<file path="src/rtl/sseg_pkg.sv">
// rtl/sseg_pkg.sv - shared types, constants and hex-to-segment table for the seven-segment stage
package sseg_pkg;

    typedef logic [3:0] bcd_t;

    localparam logic [6:0] SEG_BLANK = 7'h7F;
    localparam logic [3:0] AN_OFF    = 4'hF;

    // Active-low segments, bit order {g,f,e,d,c,b,a}; 10-15 show hex glyphs
    function automatic logic [6:0] hex_to_seg(input bcd_t num);
        logic [6:0] s;
        case (num)
            4'h0:    s = 7'b1000000;
            4'h1:    s = 7'b1111001;
            4'h2:    s = 7'b0100100;
            4'h3:    s = 7'b0110000;
            4'h4:    s = 7'b0011001;
            4'h5:    s = 7'b0010010;
            4'h6:    s = 7'b0000010;
            4'h7:    s = 7'b1111000;
            4'h8:    s = 7'b0000000;
            4'h9:    s = 7'b0010000;
            4'hA:    s = 7'b0001000;
            4'hB:    s = 7'b0000011;
            4'hC:    s = 7'b1000110;
            4'hD:    s = 7'b0100001;
            4'hE:    s = 7'b0000110;
            default: s = 7'b0001110;
        endcase
        return s;
    endfunction

endpackage

</file>
<file path="src/rtl/sseg_decoder.sv">
// rtl/sseg_decoder.sv - combinational hex nibble to active-low seven-segment decoder
module sseg_decoder
    import sseg_pkg::*;
(
    input  logic [3:0] num,
    output logic [6:0] sseg
);

    // Pure table lookup, shared with anything else that imports the package
    always_comb begin
        sseg = hex_to_seg(bcd_t'(num));
    end

endmodule

</file>
<file path="src/rtl/sseg4_scan.sv">
// rtl/sseg4_scan.sv - 4-digit multiplexed seven-segment scanner; SSEG_LZB_EN enables leading-zero blanking
module sseg4_scan
    import sseg_pkg::*;
#(
    parameter int REFRESH_BITS = 17,
    parameter int DEAD_CYCLES  = 4
) (
    input  logic        clk,
    input  logic        rst,
    input  logic [15:0] digits,
    input  logic [3:0]  dp_in,
    output logic [6:0]  seg,
    output logic        dp,
    output logic [3:0]  an
);

    localparam int SUB_W = REFRESH_BITS - 2;
    localparam logic [SUB_W-1:0] DEAD_W = DEAD_CYCLES[SUB_W-1:0];

    logic [REFRESH_BITS-1:0] cnt;
    logic [1:0]              slot;
    logic [SUB_W-1:0]        sub;
    bcd_t                    nibble;
    logic [6:0]              seg_dec;
    logic                    dead;
    logic                    blank;
    logic [6:0]              seg_d;
    logic                    dp_d;
    logic [3:0]              an_d;

    assign slot   = cnt[REFRESH_BITS-1 -: 2];
    assign sub    = cnt[SUB_W-1:0];
    assign nibble = digits[{slot, 2'b00} +: 4];
    assign dead   = (sub < DEAD_W);

`ifdef SSEG_LZB_EN
    logic lzb;

    // A digit is suppressed when it and every more significant digit are zero
    always_comb begin
        lzb = 1'b0;
        case (slot)
            2'd3:    lzb = (digits[15:12] == 4'd0);
            2'd2:    lzb = (digits[15:8]  == 8'd0);
            2'd1:    lzb = (digits[15:4]  == 12'd0);
            default: lzb = 1'b0;
        endcase
    end

    assign blank = dead | lzb;
`else
    assign blank = dead;
`endif

    sseg_decoder u_decoder (
        .num  (nibble),
        .sseg (seg_dec)
    );

    // Free-running scan counter; top bits pick the digit, low bits time the slot
    always_ff @(posedge clk) begin
        if (rst) begin
            cnt <= '0;
        end else begin
            cnt <= cnt + 1'b1;
        end
    end

    // Next pin values: all-off during dead time or blanking, else the selected digit
    always_comb begin
        an_d  = AN_OFF;
        seg_d = SEG_BLANK;
        dp_d  = 1'b1;
        if (!blank) begin
            an_d  = ~(4'b0001 << slot);
            seg_d = seg_dec;
            dp_d  = ~dp_in[slot];
        end
    end

    // Registered pins so the board sees glitch-free anode switching
    always_ff @(posedge clk) begin
        if (rst) begin
            an  <= AN_OFF;
            seg <= SEG_BLANK;
            dp  <= 1'b1;
        end else begin
            an  <= an_d;
            seg <= seg_d;
            dp  <= dp_d;
        end
    end

endmodule
</file>
<file path="config.mk">
export PLATFORM = ihp-sg13g2
export DESIGN_NAME = sseg4_scan
export DESIGN_NICKNAME = d
export VERILOG_FILES = /design/src/rtl/sseg_pkg.sv /design/src/rtl/sseg_decoder.sv /design/src/rtl/sseg4_scan.sv
export SDC_FILE = /design/constraint.sdc
export NUM_CORES = 1
export LEC_CHECK = 0
export BUFFER_PORTS_ARGS = -buffer_cell sg13g2_buf_2
export CAP_MARGIN = 10
export CORE_AREA = 20 20 113 116
export DETAILED_ROUTE_END_ITERATION = 16
export DIE_AREA = 0 0 133 136
export GPL_ROUTABILITY_DRIVEN = 0
export MAX_ROUTING_LAYER = Metal4
export SYNTH_ARGS = -nofsm -noshare
export SYNTH_HDL_FRONTEND = slang
export SYNTH_SLANG_ARGS = --single-unit
</file>
<file path="constraint.sdc">
create_clock -name clk -period 2 [get_ports clk]
set_input_delay 0.3 -clock clk [delete_from_list [all_inputs] [get_ports clk]]
set_output_delay 0.3 -clock clk [all_outputs]
set_load 0.02 [all_outputs]
</file>
Word level (Yosys, flattened, before mapping)
Memories as Yosys holds them, arrays and structs flattened. A register that Yosys moved wholly into a read port is not among the register bits.
Index checks and enable logic that the tools add are counted.
- bits in registers: 22
- ROM bits: 112
- bits of input ports: 22
- output and inout bits: 12
- word-level logic and storage cells: 14
- memories kept: 1
- add/subtract/negate cells: 1
- magnitude comparators: 2
- shift operators: 2
- multiplexer cells: 2
- bitwise gates (word level): 2
- reduce and logical (&&, ||, !) cells: 1
- memory list (memory ; words ; width ; read ports ; clocked after Yosys merged registers in ; wr ports ; line ; RTL):
    (no name shown) ; 16 ; 7 ; 1 ; 1 ; 0 ; sseg_pkg.sv:12 ; case (num)
- operators with widths (cell ; number):
    17-bit by 1-bit adder with 17-bit output (second input constant) ; 1
    16-bit by 5-bit indexed part select with 4-bit output ; 1
    15-bit by 3-bit < comparator with 1-bit output (second input constant) ; 1
    4-bit inverter ; 1
    1-bit by 2-bit << shifter with 4-bit output (first input constant) ; 1
    2-bit by 3-bit < comparator with 1-bit output (second input constant) ; 1
    1-bit binary-select mux with 2-bit select ; 1
    2-bit OR reduction ; 1
    1-bit two-way mux ; 1
    1-bit inverter ; 1

Logic depth before layout (Yosys ltp)
Gate-level depths: netlist of run 1.
- depth in word-level cells: 3
- mapped depth: 6
- depth with buffers taken out: 4

Hierarchy
Synthesis of run 1 repeated with hierarchy kept, for this count alone.
- cells, all modules: 159
- area total of the unflattened synthesis: 2906.6 um^2
- modules (own cells, without submodules) (module ; instances ; cells each ; area an instance (um^2) ; seq. area each (um^2)):
    sseg4_scan ; 1 ; 121 ; 2458.5 ; 1420.7
    sseg_decoder ; 1 ; 38 ; 448.1 ; 0.0

Worst setup path after synthesis of run 1
No wires, ideal clock.
- path type: reg-to-reg
- from: register cnt[0]
- to: register cnt[16]
- setup time: 0.122 ns
- arrival: 0.947 ns
- data required time: 1.878 ns
- path slack: 0.931 ns
- cell stages (with the launch flop): 6
- buffers on the path: 1
- clock period less this slack: 1.069 ns
- path through: dfrbpq_1 and4_2 nand4_1 buf_4 nor3_1 mux2_1
- word-level cells in the longest chain between the ends: 1
- RTL lines (element ; line ; RTL):
    start: declaration ; sseg4_scan.sv:20 ; logic [REFRESH_BITS-1:0] cnt;
    start signal: assignment ; sseg4_scan.sv:65 ; cnt <= cnt + 1'b1;
    17-bit by 1-bit adder with 17-bit output ; sseg4_scan.sv:65 ;
Every way passes these cells.
A chain may end at the register's enable or synchronous reset.

Worst setup path in the final report of run 1
- from: register cnt[16]
- to: register seg[2]
- word-level cells in the longest chain between the ends: 1
- RTL lines (element ; line ; RTL):
    16-bit by 5-bit indexed part select with 4-bit output ; sseg4_scan.sv:33 ; assign nibble = digits[{slot, 2'b00} +: 4];
    end: declaration ; sseg4_scan.sv:12 ; output logic [6:0] seg,
Every way passes these cells.

==> results.py, run 1 <==
metrics = {
    "pwr": {
        "cellPowerDensity_nw_per_um2": 330,
        "p_total_mw": 1.15,
        "p_leak_nw": 323,
        "peakVddDrop_mv": 1.80,
    },
    "setup_path": {
        "cpPeakStageDelay_ps": 340,
        "cp_cell_sequence": "buf_1 > mux4_1 > buf_1 > nor2b_2 > mux2_1 > a21o_1",
        "path_class": "register to register",
        "reg2reg_slack_ps": 580,
        "rr_worst_depth": 6,
        "worstPathMaxFanout": 6,
        "cp-end-kind": "register",
        "arrival_ps": 1520,
        "crit_path_start_kind": "register",
        "r2r-start": "cnt[16]",
        "slowest_stage": "mux4_1",
        "r2r_end": "seg[2]",
        "crit_path_start": "cnt[16]",
        "crit_path_frequent_cell": "buf_1",
        "required_ps": 2110,
    },
    "outcome": {
        "status": "finished, final reports clean",
    },
    "yosys": {
        "muxShareOfSynthArea_pct": 8.28,
        "yosysSeqAreaShare_pct": 48.0,
        "synth_area_sq_um": 2960,
        "syn_inst": 156,
        "yosys.area_share.xor_xnor_pct": 3.92,
        "yosysUniqueCellTypes": 35,
        "synth-seq-cells": 29,
        "synth_compound_area_share_pct": 7.66,
        "syn_avg_cell_area_sq_um": 19.0,
        "yosys_warnings": 1,
        "synth_comb_area_leader": "simple AND/OR/NAND/NOR gates",
        "synth_simple_gate_area_share_pct": 23.5,
    },
    "finish": {
        "n_antenna_cell": 0,
        "nets": 252,
        "post-route-util_pct": 41.4,
        "fill_cells": 524,
        "syn_to_final_growth_pct": 17.5,
        "drive_gt1_share_pct": 21.2,
    },
    "timing": {
        "rsz0062_at_grt": "false",
        "drv_fanout": 0,
        "setup_viol": 0,
        "maxSlewViolCount": 0,
        "finalHoldViolCount": 0,
        "fin_skew_ps": 2.65,
        "fin_crit_sh_pct": 70.8,
        "final.setup.tns_ps": 0,
        "fmax_mhz": 706,
        "worst_pin_slew_ps": 408,
        "min_period_ps": 1420,
        "max_slew_margin_pct": 83.7,
    },
    "placement": {
        "io_buffers": 33,
        "dp_hpwl_microns": 3810,
    },
    "cts": {
        "cts_resized": 0,
        "clock_sinks": 29,
        "holdBufCountCts": 0,
        "cts_setup_buffers": 0,
        "cts_tree": "built",
        "cts_max_path_buffers": 2,
        "insertion_delay_ps": 220,
        "cts_inserted_buffers": 9,
        "ctsRootBufferMaster": "buf_4",
        "htreeDepth": 3,
        "clk_pin_slew_worst_paths_ps": 40,
    },
    "routing": {
        "drt_iter0_markers": 37,
        "first_pass_iters": 4,
        "wl_per_cell_microns": 20.7,
        "viasPerCell": 5.32,
        "drc": 0,
        "antenna_left": 0,
        "wirelength_microns": 4770,
        "dr_total_vias": 1230,
    },
    "global_routing": {
        "antenna_found_initial": 0,
        "grt_pass1_vias": 1286,
        "grt_max_degree": 9,
        "grt_usage_pct": 5.55,
        "grt_pass1_wl_microns": 7540,
        "overflow": 0,
    },
    "die": {
        "die_area_sq_um": 18100,
        "floorplan.initialDensity_pct": 35.2,
        "io_pins": 34,
        "core_sq_um": 8400,
        "num_rows": 24,
        "well_tap_count": 0,
        "die_x_microns": 133,
        "die_height_microns": 136,
    },
    "job": {
        "max-cap-violations": 0,
    },
    "hold_path": {
        "hold_path.class": "register to register",
        "min_path_cells": 1,
        "hp-start": "cnt[0]",
        "holdPathEnd": "cnt[0]",
    },
}
==> Yosys cell counts <==
cell type	n	area (sq um)
nor3_2	1	16.3
nand4_1	6	65.3
o21ai_1	8	72.6
nand2_1	8	58.1
dfrbpq_1	29	1420
nor2b_1	5	45.4
buf_8	3	70.8
a21o_1	4	50.8
nor2b_2	1	12.7
and4_2	1	16.3
nor3_1	2	18.1
nor2_2	1	10.9
xnor2_1	4	58.1
mux2_1	3	54.4
nand2b_1	1	9.07
a21oi_1	7	63.5
nor4_1	2	21.8
nor2_1	13	94.3
or2_1	1	9.07
or4_1	1	14.5
and4_1	1	14.5
a21oi_2	1	14.5
a221oi_1	1	14.5
or3_1	7	88.9
nand3_1	16	145
buf_4	3	43.5
and2_1	6	54.4
buf_2	1	9.07
mux4_1	5	191
inv_2	1	7.26
tiehi	1	7.26
inv_1	5	27.2
a22oi_1	1	10.8
xor2_1	4	58.1
buf_16	2	90.7
==> report_power, final <==
part | switching [mW] | internal [mW]
logic | 0.0375 | 0.0328
registers | 0.00373 | 0.763
clock network | 0.140 | 0.168
total | 0.181 | 0.964
==> worst max-delay path by stage <==
stage                     slack (ps)       to
after global placement           630   seg[2]
after floorplan                  930  cnt[16]
final                            580   seg[2]
after detailed placement         590   seg[2]
after CTS                        570   seg[2]
after global routing             480   cnt[9]
==> state kept, by name, indices dropped and copies added (netlist names) <==
name,cells
an,4
cnt,17
dp,1
seg,7
==> layout make-up <==
type | count | area (sq um) | share of cell area, %
clock buffers | 9 | 131 | 3.76
clock inverters | 3 | 16.3 | 0.470
inverters | 6 | 34.5 | 0.992
multi-input cells | 111 | 1280 | 36.9
flip-flops and latches | 29 | 1420 | 40.9
tie cells | 29 | 210 | 6.05
repair buffers | 44 | 381 | 11.0
==> metal layers <==
layer | global-route usage [%] | wire [microns] | vias up
Metal5 | - | 0 | -
Metal4 | 0 | 44 | 0
Metal3 | 6.26 | 2120 | 9
Metal2 | 10.1 | 2610 | 519
Metal1 | - | - | 702
==> layout by cell type, fill, tap and decap left out, types with 2 or more instances in the layout <==
master,n
nand2_1,8
buf_4,9
xnor2_1,4
tiehi,29
a21o_1,4
nor4_1,2
nand3_1,16
mux2_1,3
nor2_1,13
inv_1,8
nor3_1,2
nor2b_1,5
dfrbpq_1,29
buf_2,34
o21ai_1,8
nand4_1,6
or3_1,7
mux4_1,5
buf_1,10
and2_1,6
a21oi_1,7
xor2_1,4
==> worst max-delay path, delay by kind of cell (launching register included) <==
kind / cells / cell delay (ps)
muxes: 2 / 460
buffers and inverters: 2 / 350
DFF: 1 / 260
AOI/OAI and AO/OA: 1 / 120
and+or+nand+nor: 1 / 110
==> kinds of logic after synthesis <==
group | Yosys count
simple gates | 73
flops | 29
compound gates | 22
buf+inv | 15
xor+xnor | 8
mux | 8
other cells | 1
==> per-stage QoR <==
step                      worst slack [ps]  instances  instance area (sq um)  hold WS [ps]
after detailed placement               588        219                   3330           303
after global placement                 627        219                   3330           295
after floorplan                        931        184                   3160           277
final                                  584        231                   3480           310
after global routing                   485        231                   3480           332
after CTS                              573        231                   3480           314
Note: power is estimated with default switching activity, not from simulation.
==> run 2: changes to the inputs <==
==> constraint.sdc (replaced) <==
create_clock -name clk -period 1.2 [get_ports clk]
set_input_delay 0.18 -clock clk [delete_from_list [all_inputs] [get_ports clk]]
set_output_delay 0.18 -clock clk [all_outputs]
set_load 0.02 [all_outputs]
==> run 2 against run 1 <==
Compared with the run above:
- setup slack got worse by 550 ps
- utilization grew 1.4 points
- design area up 3.4%
- via count increased by 3.1%
- fmax increased by 21%
- first-iteration DRC count is 11% lower
- largest power group unchanged
==> results.py, run 2 (synthesis results as in run 1) <==
metrics = {
    "setup_path": {
        "reg2reg_slack_ps": 30,
        "path_delay_family": "multiplexers",
        "cp_cell_sequence": "buf_2 > mux4_1 > buf_8 > and2_1 > a22oi_1 > nand4_1",
        "critical_path_buf_inv_count": 2,
        "slowest_stage": "mux4_1",
        "arrival_ps": 1250,
        "path_class": "register to register",
        "crit_path_start_kind": "register",
        "cpPeakStageDelay_ps": 310,
        "required_ps": 1280,
        "worstPathMaxFanout": 8,
        "cp-end-kind": "register",
    },
    "finish": {
        "largest-register": "cnt",
        "reg_top3": "cnt x17, seg x7, an x4",
        "n_antenna_cell": 0,
        "nets": 261,
        "seqCellArea_sq_um": 1420,
        "fill_cells": 545,
        "drive_gt1_share_pct": 23.3,
        "mostFrequentLayoutCell": "buf_2",
        "multi_input_area_sq_um": 1280,
        "largest_register_ffs": 17,
        "syn_to_final_growth_pct": 21.5,
        "finalInstanceArea_sq_um": 3590,
        "layout_common_cells": "36 x buf_2, 29 x tiehi, 28 x dfrbpq_1, 16 x nand3_1",
    },
    "global_routing": {
        "overflow": 0,
        "grt_pass1_vias": 1311,
        "grt_max_degree": 9,
        "grt_pass1_wl_microns": 7860,
        "grt_usage_pct": 5.69,
        "antenna_found_initial": 0,
    },
    "hold_path": {
        "hold_path.class": "primary input to register",
    },
    "timing": {
        "min_period_ps": 1170,
        "fin_skew_ps": 4.59,
        "fin_crit_sh_pct": 97.4,
        "max_slew_margin_pct": 92.0,
        "final.setup.tns_ps": 0,
        "setup_viol": 0,
        "maxSlewViolCount": 0,
        "finalHoldViolCount": 0,
        "fmax_mhz": 856,
        "worst_pin_slew_ps": 201,
        "drv_fanout": 0,
    },
    "die": {
        "die_x_microns": 133,
        "io_pins": 34,
        "die_height_microns": 136,
        "die_area_sq_um": 18100,
        "floorplan.initialDensity_pct": 35.2,
        "core_sq_um": 8400,
        "well_tap_count": 0,
        "num_rows": 24,
    },
    "routing": {
        "wirelength_microns": 5040,
        "antenna_left": 0,
        "viasPerCell": 5.28,
        "drc": 0,
        "dr_total_vias": 1268,
        "drt_iter0_markers": 33,
        "wl_per_cell_microns": 21.0,
        "first_pass_iters": 4,
    },
    "job": {
        "max-cap-violations": 0,
    },
    "placement": {
        "dp_hpwl_microns": 3890,
        "dpl_cell_area_sq_um": 3430,
        "io_buffers": 33,
    },
    "cts": {
        "clk_pin_slew_worst_paths_ps": 40,
        "cts_max_path_buffers": 2,
        "cts_tree": "built",
        "htreeDepth": 3,
        "ctsRootBufferMaster": "buf_4",
        "clock_sinks": 29,
        "insertion_delay_ps": 220,
        "cts_inserted_buffers": 9,
    },
    "outcome": {
        "status": "finished, final reports clean",
    },
    "pwr": {
        "p_leak_nw": 312,
        "peakVddDrop_mv": 3.28,
        "cellPowerDensity_nw_per_um2": 539,
        "p_total_mw": 1.94,
    },
}
## run 2: cell count changes in the layout (fill, tap and decap cells not counted)
| cell | change |
|---|---|
| dfrbpq_2 | +1 |
| buf_4 | +2 |
| buf_1 | +3 |
| dfrbpq_1 | -1 |
| buf_8 | +2 |
| buf_2 | +2 |
## run 2: worst register-to-register path, stage by stage (launching register included)
cell and delay, ps:
dfrbpq_1 190, buf_2 120, mux4_1 310, buf_8 120, and2_1 70, a22oi_1 80
nand4_1 140
## run 2: through the flow
stage / hold slack (ps) / worst slack, ps / util (%) / instances
after floorplan: 277 / 131 / - / 184
final: 110 / 31.6 / 42.8 / 240
after global placement: 323 / 74.6 / 40.8 / 226
after CTS: 101 / 4.74 / 42.6 / 238
after global routing: 99.5 / -3.26 / 42.8 / 240
after detailed placement: 327 / 52.4 / 40.8 / 226
## run 2: cell type report
cell class              instances  share of cell area [%]
clock buffers                   9                    3.63
clock inverters                 3                   0.454
inverters                       6                   0.959
multi-input cells             111                    35.7
flip-flops and latches         29                    39.6
tie cells                      29                    5.86
repair buffers                 53                    13.8
## run 2: routing by layer
| layer | GRT usage [%] | up-vias | routed length [microns] |
|---|---|---|---|
| Metal1 | - | 714 | - |
| Metal2 | 10.7 | 544 | 2920 |
| Metal3 | 6.21 | 10 | 2100 |
| Metal4 | 0 | 0 | 18 |
| Metal5 | - | - | 0 |
## run 2: repair_timing
action,4_1_cts,5_1_grt
setup endpoints to repair,0,3
setup buffers,0,2
hold buffers,0,0
resized for setup,0,1
## run 2: path summary, 6_finish.rpt
| check | to | cells after the start | start |
|---|---|---|---|
| max | seg[3] | 6 | cnt[16] |
| min | cnt[15] | 2 | rst |
| max reg2reg | seg[3] | 6 | cnt[16] |
| min reg2reg | cnt[12] | 2 | cnt[12] |
## run 2: power breakdown
group	internal, mW	switching [mW]
Clock	0.281	0.247
Sequential	1.27	0.00440
Combinational	0.0639	0.0680
Total	1.62	0.319
==> run 3: changes to the inputs <==
--- a/config.mk
+++ b/config.mk
@@ -11,7 +11,7 @@
 export DETAILED_ROUTE_END_ITERATION = 16
 export DIE_AREA = 0 0 133 136
 export GPL_ROUTABILITY_DRIVEN = 0
-export MAX_ROUTING_LAYER = Metal4
+export HOLD_SLACK_MARGIN = 0.02
 export SYNTH_ARGS = -nofsm -noshare
 export SYNTH_HDL_FRONTEND = slang
 export SYNTH_SLANG_ARGS = --single-unit
==> constraint.sdc (replaced) <==
create_clock -name clk -period 1.2 [get_ports clk]
set_input_delay 0.12 -clock clk [delete_from_list [all_inputs] [get_ports clk]]
set_output_delay 0.12 -clock clk [all_outputs]
set_load 0.02 [all_outputs]
==> run 3 against run 2 <==
Compared with the run above:
- die area is the same
- critical path type unchanged
- sequential share of layout area stayed put
- clock skew is essentially flat
- global-route usage fell by 1.6 points
- setup slack about the same
- highest routed layer unchanged
- largest power group unchanged
==> results.py, run 3 (synthesis results as in run 1) <==
metrics = {
    "hold_path": {
        "hold_path.class": "primary input to register",
        "hp-start": "rst",
    },
    "finish": {
        "mostFrequentLayoutCell": "buf_2",
        "finalInstanceArea_sq_um": 3590,
        "layout_common_cells": "36 x buf_2, 29 x tiehi, 28 x dfrbpq_1, 16 x nand3_1",
        "syn_to_final_growth_pct": 21.5,
        "drive_gt1_share_pct": 23.3,
        "reg_top3": "cnt x17, seg x7, an x4",
        "largest_register_ffs": 17,
        "fill_cells": 545,
        "multi_input_area_sq_um": 1280,
        "seqCellArea_sq_um": 1420,
        "n_antenna_cell": 0,
        "nets": 261,
        "largest-register": "cnt",
        "post-route-util_pct": 42.8,
    },
    "setup_path": {
        "r2r-start": "cnt[16]",
        "arrival_ps": 1250,
        "path_class": "register to register",
        "cp-end-kind": "register",
        "slowest_stage": "mux4_1",
        "path_delay_family": "multiplexers",
        "cpPeakStageDelay_ps": 310,
        "critical_path_buf_inv_count": 2,
        "worstPathMaxFanout": 8,
        "crit_path_start_kind": "register",
        "crit_path_start": "cnt[16]",
        "required_ps": 1280,
        "cp_cell_sequence": "buf_2 > mux4_1 > buf_8 > and2_1 > a22oi_1 > nand4_1",
    },
    "timing": {
        "min_period_ps": 1170,
        "worst_pin_slew_ps": 205,
        "setup_viol": 0,
        "hold_ws_ps": 50.2,
        "fin_skew_ps": 4.60,
        "fmax_mhz": 856,
        "max_slew_margin_pct": 91.8,
        "drv_fanout": 0,
        "maxSlewViolCount": 0,
        "final.setup.tns_ps": 0,
        "finalHoldViolCount": 0,
        "fin_crit_sh_pct": 97.4,
    },
    "routing": {
        "drt_iter0_markers": 35,
        "wl_per_cell_microns": 21.0,
        "drc": 0,
        "first_pass_iters": 4,
        "wirelength_microns": 5050,
        "antenna_left": 0,
        "dr_total_vias": 1274,
        "viasPerCell": 5.31,
    },
    "cts": {
        "cts_max_path_buffers": 2,
        "insertion_delay_ps": 220,
        "clk_pin_slew_worst_paths_ps": 40,
        "htreeDepth": 3,
        "cts_tree": "built",
        "ctsRootBufferMaster": "buf_4",
        "clock_sinks": 29,
        "cts_inserted_buffers": 9,
    },
    "die": {
        "die_height_microns": 136,
        "core_sq_um": 8400,
        "die_x_microns": 133,
        "io_pins": 34,
        "num_rows": 24,
        "floorplan.initialDensity_pct": 35.2,
        "well_tap_count": 0,
        "die_area_sq_um": 18100,
    },
    "job": {
        "max-cap-violations": 0,
    },
    "global_routing": {
        "overflow": 0,
        "grt_max_degree": 9,
        "grt_pass1_vias": 1302,
        "grt_usage_pct": 4.05,
        "antenna_found_initial": 0,
        "grt_pass1_wl_microns": 7830,
    },
    "pwr": {
        "p_total_mw": 1.94,
        "peakVddDrop_mv": 3.28,
        "p_leak_nw": 312,
        "cellPowerDensity_nw_per_um2": 539,
    },
    "placement": {
        "dpl_cell_area_sq_um": 3430,
        "dp_hpwl_microns": 3890,
        "io_buffers": 33,
    },
    "outcome": {
        "status": "finished, final reports clean",
    },
}
run 3: cell counts in the layout (fill, tap and decap cells not counted):
No cell type changed its count.
run 3: layout make-up:
class | count | share of cell area (%)
clock buffers | 9 | 3.63
inverters | 6 | 0.959
tie cells | 29 | 5.86
repair buffers | 53 | 13.8
flip-flops and latches | 29 | 39.6
multi-input cells | 111 | 35.7
clock inverters | 3 | 0.454
run 3: routing by layer:
metal   share of wire (%)  vias up  wire length [microns]  track usage (%)
Metal4               0.38        0                     19                0
Metal5                  0        -                      0                0
Metal1                  -      715                      -                -
Metal2                 58      549                   2910             10.6
Metal3                 42       10                   2120             6.23
run 3: power by group:
part	switching, mW	total (mW)	internal, mW
Combinational	0.0681	0.132	0.0639
Sequential	0.00451	1.28	1.27
Clock	0.246	0.527	0.281
Total	0.318	1.94	1.62
run 3: through the flow:
step           std cells  setup slack, ps
4_1_cts              238             4.74
2_1_floorplan        184              131
5_1_grt              240            -3.26
6_report             240             31.1
3_3_place_gp         226             74.6
3_5_place_dp         226             52.4
run 3: worst paths after layout:
| path | to | slack [ps] | cells past startpoint |
|---|---|---|---|
| worst max-delay path | seg[3] | 30 | 6 |
| worst min-delay path | cnt[15] | 50 | 2 |
| worst max register to register | seg[3] | 30 | 6 |
| worst min register to register | cnt[12] | 340 | 2 |
run 3: timing repair:
action | 4_1_cts | 5_1_grt
resized for setup | 0 | 1
hold buffers | 0 | 0
setup endpoints to repair | 0 | 3
setup buffers | 0 | 2
